### src/rtl/life_pkg.sv
// Shared types for the serial-load 5x5 Life sequencer.
// Grid cells are row-major, with cell 0 at the top-left.
package life_pkg;

    localparam int CELLS = 25;
    localparam int IDX_W = $clog2(CELLS);

    typedef logic [IDX_W-1:0] cell_idx_t;

    typedef enum logic [2:0] {
        IDLE,
        LOAD,
        SCAN,
        STEP,
        DONE
    } state_t;

endpackage

### src/rtl/life_cell_index.sv
// Cell position counter shared by the load and scan phases.
// at_last is registered so the end-of-board decision uses no adder.
module life_cell_index
    import life_pkg::*;
(
    input  logic      clock,
    input  logic      reset,
    input  logic      clear_i,
    input  logic      inc_i,
    output cell_idx_t idx_o,
    output logic      at_last_o
);

    localparam cell_idx_t LAST = cell_idx_t'(CELLS - 1);

    cell_idx_t idx_q, idx_d;
    logic      last_q, last_d;

    always_comb begin
        idx_d  = idx_q;
        last_d = last_q;
        if (clear_i) begin
            idx_d  = '0;
            last_d = 1'b0;
        end else if (inc_i) begin
            // Wrap after the final cell so the next phase starts at 0.
            idx_d  = last_q ? '0 : idx_q + 1'b1;
            last_d = !last_q && (idx_q + 1'b1 == LAST);
        end
    end

    always_ff @(posedge clock) begin
        if (reset) begin
            idx_q  <= '0;
            last_q <= 1'b0;
        end else begin
            idx_q  <= idx_d;
            last_q <= last_d;
        end
    end

    assign idx_o     = idx_q;
    assign at_last_o = last_q;

endmodule

### src/rtl/life_gen_sequencer.sv
// Sequencer for the serial-load Life grid: load, step and
// non-destructive recirculating scan with early stop detection.
module life_gen_sequencer
    import life_pkg::*;
#(
    parameter int GEN_W = 8,
    parameter int POP_W = 5
) (
    input  logic             clock,
    input  logic             reset,
    input  logic             start,
    input  logic [GEN_W-1:0] cfg_gens,
    input  logic             load_valid,
    input  logic             load_bit,
    output logic             load_ready,
    output logic             grid_shift,
    output logic             grid_sin,
    output logic             grid_update,
    input  logic             grid_sout,
    output logic             out_valid,
    output logic             out_bit,
    input  logic             out_ready,
    output logic [GEN_W-1:0] gen_count,
    output logic [POP_W-1:0] pop_count,
    output logic             busy,
    output logic             done,
    output logic             stable,
    output logic             extinct
);

    state_t           state_q;
    logic [GEN_W-1:0] cfg_q;
    logic [GEN_W-1:0] gen_q;
    logic [POP_W-1:0] pop_acc_q;
    logic [POP_W-1:0] pop_q;
    logic [CELLS-1:0] snap_q;
    logic             mis_q;
    logic             stable_q;
    logic             extinct_q;

    cell_idx_t        idx;
    logic             at_last;
    logic             start_acc;
    logic             load_acc;
    logic             scan_acc;
    logic [POP_W-1:0] scan_pop;
    logic             scan_mis;

    assign start_acc = start && (state_q == IDLE || state_q == DONE);
    assign load_acc  = (state_q == LOAD) && load_valid;
    assign scan_acc  = (state_q == SCAN) && out_ready;

    // Totals including the bit being accepted this cycle.
    assign scan_pop = pop_acc_q + POP_W'(grid_sout);
    assign scan_mis = mis_q | (grid_sout != snap_q[idx]);

    life_cell_index u_idx (
        .clock     (clock),
        .reset     (reset),
        .clear_i   (start_acc),
        .inc_i     (load_acc | scan_acc),
        .idx_o     (idx),
        .at_last_o (at_last)
    );

    always_ff @(posedge clock) begin
        if (reset) begin
            state_q   <= IDLE;
            cfg_q     <= '0;
            gen_q     <= '0;
            pop_acc_q <= '0;
            pop_q     <= '0;
            snap_q    <= '0;
            mis_q     <= 1'b0;
            stable_q  <= 1'b0;
            extinct_q <= 1'b0;
        end else begin
            unique case (state_q)
                IDLE, DONE: begin
                    if (start) begin
                        cfg_q     <= cfg_gens;
                        gen_q     <= '0;
                        stable_q  <= 1'b0;
                        extinct_q <= 1'b0;
                        state_q   <= LOAD;
                    end
                end
                LOAD: begin
                    if (load_valid && at_last) begin
                        pop_acc_q <= '0;
                        mis_q     <= 1'b0;
                        state_q   <= SCAN;
                    end
                end
                SCAN: begin
                    if (out_ready) begin
                        snap_q[idx] <= grid_sout;
                        pop_acc_q   <= scan_pop;
                        mis_q       <= scan_mis;
                        if (at_last) begin
                            pop_q     <= scan_pop;
                            pop_acc_q <= '0;
                            mis_q     <= 1'b0;
                            if (gen_q != '0 && scan_pop == '0) begin
                                extinct_q <= 1'b1;
                                state_q   <= DONE;
                            end else if (gen_q != '0 && !scan_mis) begin
                                stable_q <= 1'b1;
                                state_q  <= DONE;
                            end else if (gen_q == cfg_q) begin
                                state_q <= DONE;
                            end else begin
                                state_q <= STEP;
                            end
                        end
                    end
                end
                STEP: begin
                    gen_q   <= gen_q + 1'b1;
                    state_q <= SCAN;
                end
                default: state_q <= IDLE;
            endcase
        end
    end

    assign load_ready  = (state_q == LOAD);
    assign out_valid   = (state_q == SCAN);
    assign out_bit     = out_valid & grid_sout;
    assign grid_shift  = load_acc | scan_acc;
    assign grid_sin    = load_acc ? load_bit : (scan_acc & grid_sout);
    assign grid_update = (state_q == STEP);
    assign busy        = (state_q == LOAD) || (state_q == SCAN) || (state_q == STEP);
    assign done        = (state_q == DONE);
    assign gen_count   = gen_q;
    assign pop_count   = pop_q;
    assign stable      = stable_q;
    assign extinct     = extinct_q;

endmodule

### config.mk
export PLATFORM = ihp-sg13g2
export DESIGN_NAME = life_gen_sequencer
export DESIGN_NICKNAME = d
export VERILOG_FILES = /design/src/rtl/life_pkg.sv /design/src/rtl/life_cell_index.sv /design/src/rtl/life_gen_sequencer.sv
export SDC_FILE = /design/constraint.sdc
export NUM_CORES = 1
export LEC_CHECK = 0
export ABC_AREA = 1
export BUFFER_PORTS_ARGS = -buffer_cell sg13g2_buf_2
export CORE_ASPECT_RATIO = 0.75
export CORE_MARGIN = 17
export CORE_UTILIZATION = 55
export DETAILED_ROUTE_END_ITERATION = 8
export PLACE_DENSITY = 0.77
export RECOVER_POWER = 100
export SLEW_MARGIN = 20
export SYNTH_ARGS = -nofsm -noshare
export SYNTH_HDL_FRONTEND = slang
export SYNTH_SLANG_ARGS = --single-unit
### constraint.sdc
create_clock -name clock -period 3.5 [get_ports clock]
set_input_delay 0.175 -clock clock [delete_from_list [all_inputs] [get_ports clock]]
set_output_delay 0.175 -clock clock [all_outputs]
set_load 0.02 [all_outputs]
==> results.ini, run 1 <==
[outcome]
outcome=finished, violations left
failed_checks=fanout limit

[grt]
number_of_antenna_violations_at_the_first_check_in_global_routing=0
grt-ovfl-total=0
grt_pass1_vias=3286
grt.total_usage_pct=8.41
grt_max_degree=17
wire_length_of_the_first_global_routing_pass_um=19600

[route]
antenna_left=0
drcViolationCount=0
via_per_inst=5.63
iteration_count_of_the_initial_detailed_routing_pass=4
drt-initial-drc-count=189
wl_per_cell_um=21.1
route.vias.total=3234
routed_wirelength_um=12100

[die]
area_of_the_die_um2=20400
ios=38
floorplan.initialDensity_pct=57.4
dieHeight_um=128
floorplan.rows=24
tapCellCount=0
coreArea_um2=11300
floorplan.die.width_um=160

[layout]
mostFrequentLayoutCell=sg13g2_a21oi_1
regArea_um2=3090
nets=590
layout-area-overhead-vs-synth_pct=16.5
most-common-layout-cells=sg13g2_a21oi_1 (65), sg13g2_nor3_1 (63), sg13g2_dfrbpq_1 (63), sg13g2_tiehi (63), sg13g2_inv_1 (57)
filler_cell_count=607
drive_above_1_share_pct=7.84
multi_input_comb_area_um2=2750
antennaDiodeCount=0
final_cell_area_um2=7570

[sta]
hold-worst-slack_ps=15.2
fin_worst_skew_ps=4.59
final_setup_violation_count=0
setup_slack_of_the_critical_path_after_layout_ps=1530
grt_setup_unrepaired=no
relSlewSlack_pct=86.2
clock.fmax_mhz=509
final_min_period_over_clock_period_pct=56.2
layout_min_cycle_time_ps=1970
totalNegativeSetupSlack_ps=0
maxSlewViolCount=0
timing_hold_violations_final=0
max_fanout_violation_count=1
timing_worst_slew_pin_value_ps=347

[place]
post-dp-hpwl_um=9370
gp_congestion=0.471
placed_cell_area_um2=7180
dpl_worst_slack_ps=1780
io_buffers=37

[worst_hold_path]
hold_start=cfg_gens[1]
worst_hold_path.endpoint=cfg_q[1]$_SDFFE_PP0P_
worstHoldPathType=input port to flop
hold_depth=3

[synth]
synth-seq-area-share_pct=47.5
syn_area_um2=6500
syn_area_per_cell_um2=14.6
synth_cells=446
ys_seq_elements=63
yosysWarnings=1
synth.distinct_cells=31

[worst_setup_path]
critical-path-max-stage-delay_ps=310
rr_startpoint=state_q[1]$_SDFFE_PP0P_
critical_path.most_common_cell=sg13g2_inv_1
crit_path_end_kind=output pin
crit_fanout=7
startpoint=state_q[1]$_SDFFE_PP0P_
critical_path_cell_count=7
critical_path.top_delay_family=buffers and inverters
worst-endpoint-arrival_ps=1790
critPathKind=flop to output pin
regToRegEndpoint=snap_q[3]$_SDFFE_PP0P_
cp.required_ps=3320
critical_path.n_buffers_inverters=4
reg2reg_setup_slack_ps=1650
crit_path_start_kind=flop
worstPathCellList=inv_1, nor3_1, inv_1, nor2_1, inv_1, o21ai_1, buf_1
worstRegToRegCells=9
cp_slowest_cell=sg13g2_nor2_1

[cts]
numCtsBuffers=17
clk_buf_depth=2
clk_transition_reported_paths_ps=30
clock_net_sink_count=63
worstSkewPairLatency_ps=340
post_cts_resized=0
tritoncts=done
htree_num_levels=4
cts.root.buffer_cell=sg13g2_buf_4

[run]
timing.max_cap.violations=0

[power]
vdd_drop_max_uv=3910
total_power_mw=1.91
cellLeakagePower_nw=263
power_density_nw_per_um2=252

-- worst max path at each step --
stage,end
finish,grid_sin
global route,grid_sin
CTS,state_q[2]$_SDFFE_PP0P_
detailed placement,state_q[2]$_SDFFE_PP0P_
global placement,stable$_SDFFE_PP0P_
floorplan,stable$_SDFFE_PP0P_
-- worst reg2reg max path, delay by kind of cell (launching register included) --
kind                   cells  stage delay (ps)
AND/OR/NAND/NOR            5              980
flip-flops                 1              210
buffers and inverters      4              550
-- logic make-up after synthesis --
group	share of synthesized area [%]
xor+xnor	2.46
compound gates	13.0
simple gates	28.0
flops	47.5
other cells	0.112
buf+inv	8.99
-- what timing repair did --
action | CTS | global route
setup buffers | 0 | 0
hold buffers | 5 | 2
endpoints found under the hold margin | 5 | 2
endpoints found under the setup margin | 0 | 0
-- power by group --
group / total [mW] / internal, mW / switching [mW]
registers: 1.06 / 1.03 / 0.0234
logic: 0.303 / 0.0877 / 0.215
clock network: 0.547 / 0.345 / 0.202
-- metrics by stage --
step / utilization [%] / cells
detailed placement: 63.4 / 549
finish: 66.9 / 574
floorplan: - / 508
CTS: 67.7 / 572
global placement: 63.4 / 549
global route: 66.9 / 574
-- layout make-up --
| class | count | share of cell area [%] |
|---|---|---|
| tie cells | 63 | 6.04 |
| clock inverters | 1 | 0.0719 |
| inverters | 59 | 4.55 |
| flip-flops and latches | 63 | 40.8 |
| clock buffers | 17 | 5.18 |
| multi-input cells | 309 | 36.3 |
| repair buffers | 62 | 7.12 |
-- sequential cells by signal, indices dropped and copies added (netlist names) --
name / count
snap_q: 25
cfg_q: 8
gen_count: 8
pop_acc_q: 5
pop_count: 5
u_idx.idx_o: 5
state_q: 3
extinct: 1
mis_q: 1
stable: 1
u_idx.at_last_o: 1
-- Yosys cell counts, drive strengths merged --
cell    count  area (µm²)
a21oi      66         610
a22oi       3        32.5
and2        1        9.07
and3        1        12.7
buf        14         234
dfrbpq     63        3090
inv        59         350
nand2      57         443
nand2b      2        18.1
nand3      20         181
nand3b      1        12.7
nand4       2        21.8
nor2       45         374
nor2b      11         107
nor3       65         619
nor4        2        21.8
o21ai      22         200
tiehi       1        7.26
xnor2       5        72.6
xor2        6        87.1
-- routing by layer --
metal	wire length, µm	share of wire [%]	global-route usage [%]	vias up
Metal5	0	0	0	-
Metal4	398	3.3	0.303	0
Metal3	5520	45	13.9	61
Metal2	6220	51	20.4	1452
Metal1	-	-	-	1721
(Power assumes the default switching activity.)
==> run 2, diff against run 1 <==
--- a/config.mk
+++ b/config.mk
@@ -5,13 +5,13 @@
 export SDC_FILE = /design/constraint.sdc
 export NUM_CORES = 1
 export LEC_CHECK = 0
-export ABC_AREA = 1
+export ABC_AREA = 0
 export BUFFER_PORTS_ARGS = -buffer_cell sg13g2_buf_2
 export CORE_ASPECT_RATIO = 0.75
 export CORE_MARGIN = 17
 export CORE_UTILIZATION = 55
 export DETAILED_ROUTE_END_ITERATION = 8
-export PLACE_DENSITY = 0.77
+export PLACE_DENSITY = 0.76
 export RECOVER_POWER = 100
 export SLEW_MARGIN = 20
 export SYNTH_ARGS = -nofsm -noshare
==> constraint.sdc (replaced) <==
create_clock -name clock -period 1.85 [get_ports clock]
set_input_delay 0.0925 -clock clock [delete_from_list [all_inputs] [get_ports clock]]
set_output_delay 0.0925 -clock clock [all_outputs]
set_load 0.02 [all_outputs]
==> results.ini, run 2 <==
[outcome]
outcome=finished, violations left
failed_checks=fanout limit

[grt]
grt-ovfl-total=0
grt.total_usage_pct=8.29
wire_length_of_the_first_global_routing_pass_um=20600
number_of_antenna_violations_at_the_first_check_in_global_routing=0
grt_max_degree=17
grt_pass1_vias=3326

[power]
power.net_switching_mw=0.464
comb_power_share_pct=4.5
cellLeakagePower_nw=302
total_power_mw=3.02
vdd_drop_max_uv=4370
seq_power_share_pct=61.6
clockPowerShare_pct=33.9
power_density_nw_per_um2=378
intPower_mw=2.56
switching_share_pct=15.3

[synth]
synth-seq-area-share_pct=44.1
synthesized_area_fraction_occupied_by_ao_oa_aoi_and_oai_cells_pct=10.9
synthDominantAreaCellType=sg13g2_dfrbpq_1
syn_area_per_cell_um2=16.2
synth.mux.area_fraction_pct=8.40
fraction_of_the_mapped_netlist_area_in_simple_logic_gates_pct=25.8
synth_commonest_cells=sg13g2_dfrbpq_1 (63), sg13g2_nand2_1 (53), sg13g2_nor2_1 (40)
post-synth-top-count-cell=sg13g2_dfrbpq_1
ys_seq_elements=63
synth_cells=433
synth_top_area_share_pct=44.1
syn_area_um2=7000
synth.distinct_cells=39
synth_flop_cell=sg13g2_dfrbpq_1
synth_area_leaders=sg13g2_dfrbpq_1 (44%), sg13g2_mux2_1 (6.2%), sg13g2_nand2_1 (5.5%), sg13g2_a21oi_1 (5.1%), sg13g2_nor2_1 (4.1%)
fraction_of_synthesized_cell_area_in_xor_and_xnor_cells_pct=3.73
largest_family_of_logic_cells_by_synthesized_area=simple AND/OR/NAND/NOR gates
yosysWarnings=1

[sta]
maxSlewViolCount=0
grt_setup_unrepaired=no
timing_worst_slew_pin_value_ps=360
final_min_period_over_clock_period_pct=87.3
final_setup_violation_count=0
timing_hold_violations_final=0
hold-worst-slack_ps=32.7
layout_min_cycle_time_ps=1620
clock.fmax_mhz=619
fin_worst_skew_ps=4.46
relSlewSlack_pct=85.6
max_fanout_violation_count=1
totalNegativeSetupSlack_ps=0

[place]
gp_congestion=0.478
placed_cell_area_um2=7540
post-dp-hpwl_um=9850
io_buffers=37

[layout]
postLayoutCoreUtil_pct=65.3
antennaDiodeCount=0
nets=562
multi_input_comb_area_um2=3390
largest_register=snap_q
layout-area-overhead-vs-synth_pct=14.3
regArea_um2=3090
drive_above_1_share_pct=8.42
filler_cell_count=629
final_cell_area_um2=8000
largest_register_ff_count=25
most-common-layout-cells=sg13g2_dfrbpq_1 (63), sg13g2_tiehi (63), sg13g2_nand2_1 (55), sg13g2_buf_1 (46), sg13g2_nor2_1 (40)

[route]
routed_wirelength_um=12800
antenna_left=0
wl_metal4_um=313
via_per_inst=5.86
metal3_length_um=5950
route.vias.total=3201
iteration_count_of_the_initial_detailed_routing_pass=4
route.layer.metal2.wl_um=6540
drt-initial-drc-count=209
drcViolationCount=0
wl_per_cell_um=23.5

[worst_setup_path]
worstRegToRegCells=7
critical-path-max-stage-delay_ps=310
critical_path_cell_count=7
critical_path.most_common_cell=sg13g2_a221oi_1
critical_path.top_delay_family=simple AND/OR/NAND/NOR gates
worstPathCellList=buf_1, nor2b_1, a221oi_1, nor3_1, a221oi_1, and2_1, a221oi_1
critPathKind=flop to flop
cp_slowest_cell=sg13g2_nor2b_1
cp.required_ps=2040
critical_path.n_buffers_inverters=1
crit_path_start_kind=flop
crit_path_end_kind=flop
worst-endpoint-arrival_ps=1800
crit_fanout=7

[die]
tapCellCount=0
floorplan.die.width_um=164
coreArea_um2=12200
floorplan.initialDensity_pct=57.1
ios=38
area_of_the_die_um2=21600
dieHeight_um=132
floorplan.rows=25

[worst_hold_path]
worstHoldPathType=input port to flop
hold_depth=3

[cts]
numCtsBuffers=17
clk_transition_reported_paths_ps=30
clock_net_sink_count=63
tritoncts=done
worstSkewPairLatency_ps=330
htree_num_levels=4
cts.root.buffer_cell=sg13g2_buf_4
clk_buf_depth=2

[run]
timing.max_cap.violations=0

-- run 2: cell types whose count changed after synthesis, sizes merged, moves of 9 or more --
cell   change
nor3      -52
inv       -51
a21oi     -26
buf       +25
mux2      +24
nor2b     +12
and2       +9
-- run 2: through the flow --
| step | setup WS, ps | std cells |
|---|---|---|
| 6_report | 234 | 546 |
| 5_1_grt | 123 | 546 |
| 4_1_cts | 333 | 546 |
| 3_5_place_dp | 339 | 520 |
| 3_3_place_gp | 410 | 520 |
| 2_1_floorplan | 629 | 495 |
-- run 2: layout make-up --
cell class	instances	area share, %
Inverter	8	0.567
Clock buffer	17	4.90
Tie cell	63	5.72
Timing Repair Buffer	72	7.85
Clock inverter	1	0.0680
Sequential cell	63	38.6
Multi-Input combinational cell	322	42.3
-- run 2: path summary, 6_finish.rpt --
| path | startpoint | to | slack (ps) |
|---|---|---|---|
| worst max-delay path | u_idx.idx_o[1]$_SDFFE_PP0P_ | state_q[2]$_SDFFE_PP0P_ | 230 |
| worst min register to register | pop_count[1]$_SDFFE_PP0P_ | pop_count[1]$_SDFFE_PP0P_ | 290 |
| worst max register to register | u_idx.idx_o[1]$_SDFFE_PP0P_ | state_q[2]$_SDFFE_PP0P_ | 230 |
| worst min-delay path | reset | snap_q[12]$_SDFFE_PP0P_ | 30 |
-- run 2: repair_timing --
| item | in CTS | in global routing |
|---|---|---|
| hold buffers | 8 | 0 |
| setup buffers | 0 | 0 |
| resized for setup | 0 | 0 |
| endpoints found under the hold margin | 8 | 0 |
-- run 2: cells by family after synthesis --
logic type                Yosys count
AOI/OAI and AO/OA                  78
muxes                              28
xor gates and xnor gates           18
other                               1
buffers and inverters              47
and+or+nand+nor                   198
DFF                                63
-- run 2: power by group through the flow --
stage	Clock (mW)	Sequential (mW)	Combinational [mW]
finish	1.03	1.86	0.137
global placement	0	1.88	0.123
global route	1.10	1.86	0.152
CTS	1.04	1.86	0.136
detailed placement	0	1.88	0.125
floorplan	0	1.88	0.0926
-- run 2: tightest hold or removal path, stage by stage --
cell,delay (ps)
sg13g2_buf_2,90
sg13g2_buf_1,110
sg13g2_a21oi_1,40
-- run 2: layer usage --
layer   global-route usage [%]  part of all wire, %  up-vias
Metal5                       0                0.070        -
Metal4                   0.270                  2.4        4
Metal3                    14.1                   46       56
Metal2                    19.3                   51     1442
Metal1                       -                    -     1699
==> run 3, diff against run 2 <==
--- a/config.mk
+++ b/config.mk
@@ -8,11 +8,11 @@
 export ABC_AREA = 0
 export BUFFER_PORTS_ARGS = -buffer_cell sg13g2_buf_2
 export CORE_ASPECT_RATIO = 0.75
-export CORE_MARGIN = 17
 export CORE_UTILIZATION = 55
 export DETAILED_ROUTE_END_ITERATION = 8
 export PLACE_DENSITY = 0.76
 export RECOVER_POWER = 100
+export REMOVE_ABC_BUFFERS = 1
 export SLEW_MARGIN = 20
 export SYNTH_ARGS = -nofsm -noshare
 export SYNTH_HDL_FRONTEND = slang
==> results.ini, run 3 (synthesized netlist as in run 2, its figures left out) <==
[route]
highest_metal_used=Metal5
wl_per_cell_um=22.8
route.layer.metal2.wl_um=6480
drcViolationCount=0
metal3_length_um=5770
route.vias.total=3262
antenna_left=0
via_per_inst=5.92
routed_wirelength_um=12600
wl_metal4_um=261
drt-initial-drc-count=204
iteration_count_of_the_initial_detailed_routing_pass=4

[worst_setup_path]
worstPathCellList=nor2b_1, nand2_1, nor4_1, nand2_1, mux2_1, nor2b_1
critical_path.top_delay_family=simple AND/OR/NAND/NOR gates
critPathKind=flop to flop
critical-path-max-stage-delay_ps=370
cp_slowest_cell=sg13g2_nor4_1
cp.required_ps=2050
crit_fanout=7
crit_path_start_kind=flop
reg2reg_setup_slack_ps=230
worstRegToRegCells=6
critical_path.n_buffers_inverters=0
regToRegEndpoint=snap_q[2]$_SDFFE_PP0P_
rr_startpoint=state_q[1]$_SDFFE_PP0P_
crit_path_end_kind=flop
worst-endpoint-arrival_ps=1820

[grt]
grt_max_degree=17
wire_length_of_the_first_global_routing_pass_um=20500
grt_pass1_vias=3366
grt-ovfl-total=0
number_of_antenna_violations_at_the_first_check_in_global_routing=0
grt.total_usage_pct=8.22

[outcome]
outcome=finished, violations left
failed_checks=fanout limit

[die]
floorplan.rows=25
coreArea_um2=12200
ios=38
tapCellCount=0
dieHeight_um=133
floorplan.die.width_um=165
floorplan.initialDensity_pct=57.1
area_of_the_die_um2=21900

[worst_hold_path]
hold_depth=4
worst_hold_path.endpoint=state_q[1]$_SDFFE_PP0P_
worstHoldPathType=input port to flop
hold_start=reset

[place]
placed_cell_area_um2=7580
gp_congestion=0.482
post-dp-hpwl_um=9720
io_buffers=37
dpl_worst_slack_ps=292

[sta]
relSlewSlack_pct=84.6
totalNegativeSetupSlack_ps=0
layout_min_cycle_time_ps=1620
timing_hold_violations_final=0
final_setup_violation_count=0
maxSlewViolCount=0
clock.fmax_mhz=617
grt_setup_unrepaired=no
timing_worst_slew_pin_value_ps=385
hold-worst-slack_ps=67.4
final_min_period_over_clock_period_pct=87.6
fin_worst_skew_ps=5.82
max_fanout_violation_count=1
setup_slack_of_the_critical_path_after_layout_ps=230

[layout]
layout-area-overhead-vs-synth_pct=14.5
antennaDiodeCount=0
largest_register=snap_q
most-common-layout-cells=sg13g2_dfrbpq_1 (63), sg13g2_tiehi (63), sg13g2_nand2_1 (55), sg13g2_buf_1 (55), sg13g2_nor2_1 (41)
final_cell_area_um2=8010
filler_cell_count=647
nets=567
drive_above_1_share_pct=7.44
largest_register_ff_count=25

[run]
timing.max_cap.violations=0

[cts]
htree_num_levels=4
tritoncts=done
clock_net_sink_count=63
clk_transition_reported_paths_ps=30
clk_buf_depth=2
cts.root.buffer_cell=sg13g2_buf_4
worstSkewPairLatency_ps=330
numCtsBuffers=17

[power]
cellLeakagePower_nw=297
vdd_drop_max_uv=2570
total_power_mw=3.03
power_density_nw_per_um2=378

==> run 3: cell count changes in the layout (fill, tap and decap cells not counted), sizes merged <==
cell / change
buf: +5
==> run 3: worst max path at each step <==
stage                                            from                      end  depth (start not counted)
after detailed placement  u_idx.idx_o[1]$_SDFFE_PP0P_  state_q[0]$_SDFFE_PP0P_                          7
after global placement    u_idx.idx_o[1]$_SDFFE_PP0P_  state_q[2]$_SDFFE_PP0P_                          7
after floorplan           u_idx.idx_o[1]$_SDFFE_PP0P_  state_q[2]$_SDFFE_PP0P_                          6
after global routing          state_q[1]$_SDFFE_PP0P_   snap_q[2]$_SDFFE_PP0P_                          6
final                         state_q[1]$_SDFFE_PP0P_   snap_q[2]$_SDFFE_PP0P_                          6
after CTS                 u_idx.idx_o[1]$_SDFFE_PP0P_  state_q[0]$_SDFFE_PP0P_                          7
==> run 3: final cells by class <==
class | instances | area [µm²] | area share, %
Clock inverter | 1 | 5.44 | 0.0679
Timing Repair Buffer | 77 | 657 | 8.20
Inverter | 8 | 45.4 | 0.566
Sequential cell | 63 | 3090 | 38.5
Multi-Input combinational cell | 322 | 3370 | 42.1
Tie cell | 63 | 457 | 5.71
Clock buffer | 17 | 392 | 4.89
==> run 3: through the flow <==
step | instances | util (%)
finish | 551 | 65.4
global route | 551 | 65.4
CTS | 551 | 66.2
detailed placement | 525 | 61.9
global placement | 525 | 61.9
floorplan | 456 | -
==> run 3: tightest hold or removal path, stage by stage <==
cell and delay (ps):
sg13g2_buf_2 100, sg13g2_nor3_1 70, sg13g2_o21ai_1 50, sg13g2_o21ai_1 50
==> run 3: what timing repair did <==
item / CTS / global route
gates resized for setup: 0 / 0
endpoints found under the hold margin: 8 / 0
setup buffers: 0 / 0
hold buffers: 8 / 0
==> run 3: metal layers <==
metal	vias to the layer above	global-route usage [%]
Metal5	-	0
Metal4	5	0
Metal1	1706	-
Metal2	1492	19.6
Metal3	59	13.8
==> run 3: where the power goes <==
group	internal, mW	switching, mW	total, mW
Sequential	1.86	0.00670	1.86
Clock	0.652	0.379	1.03
Combinational	0.0535	0.0854	0.139
Total	2.56	0.471	3.03
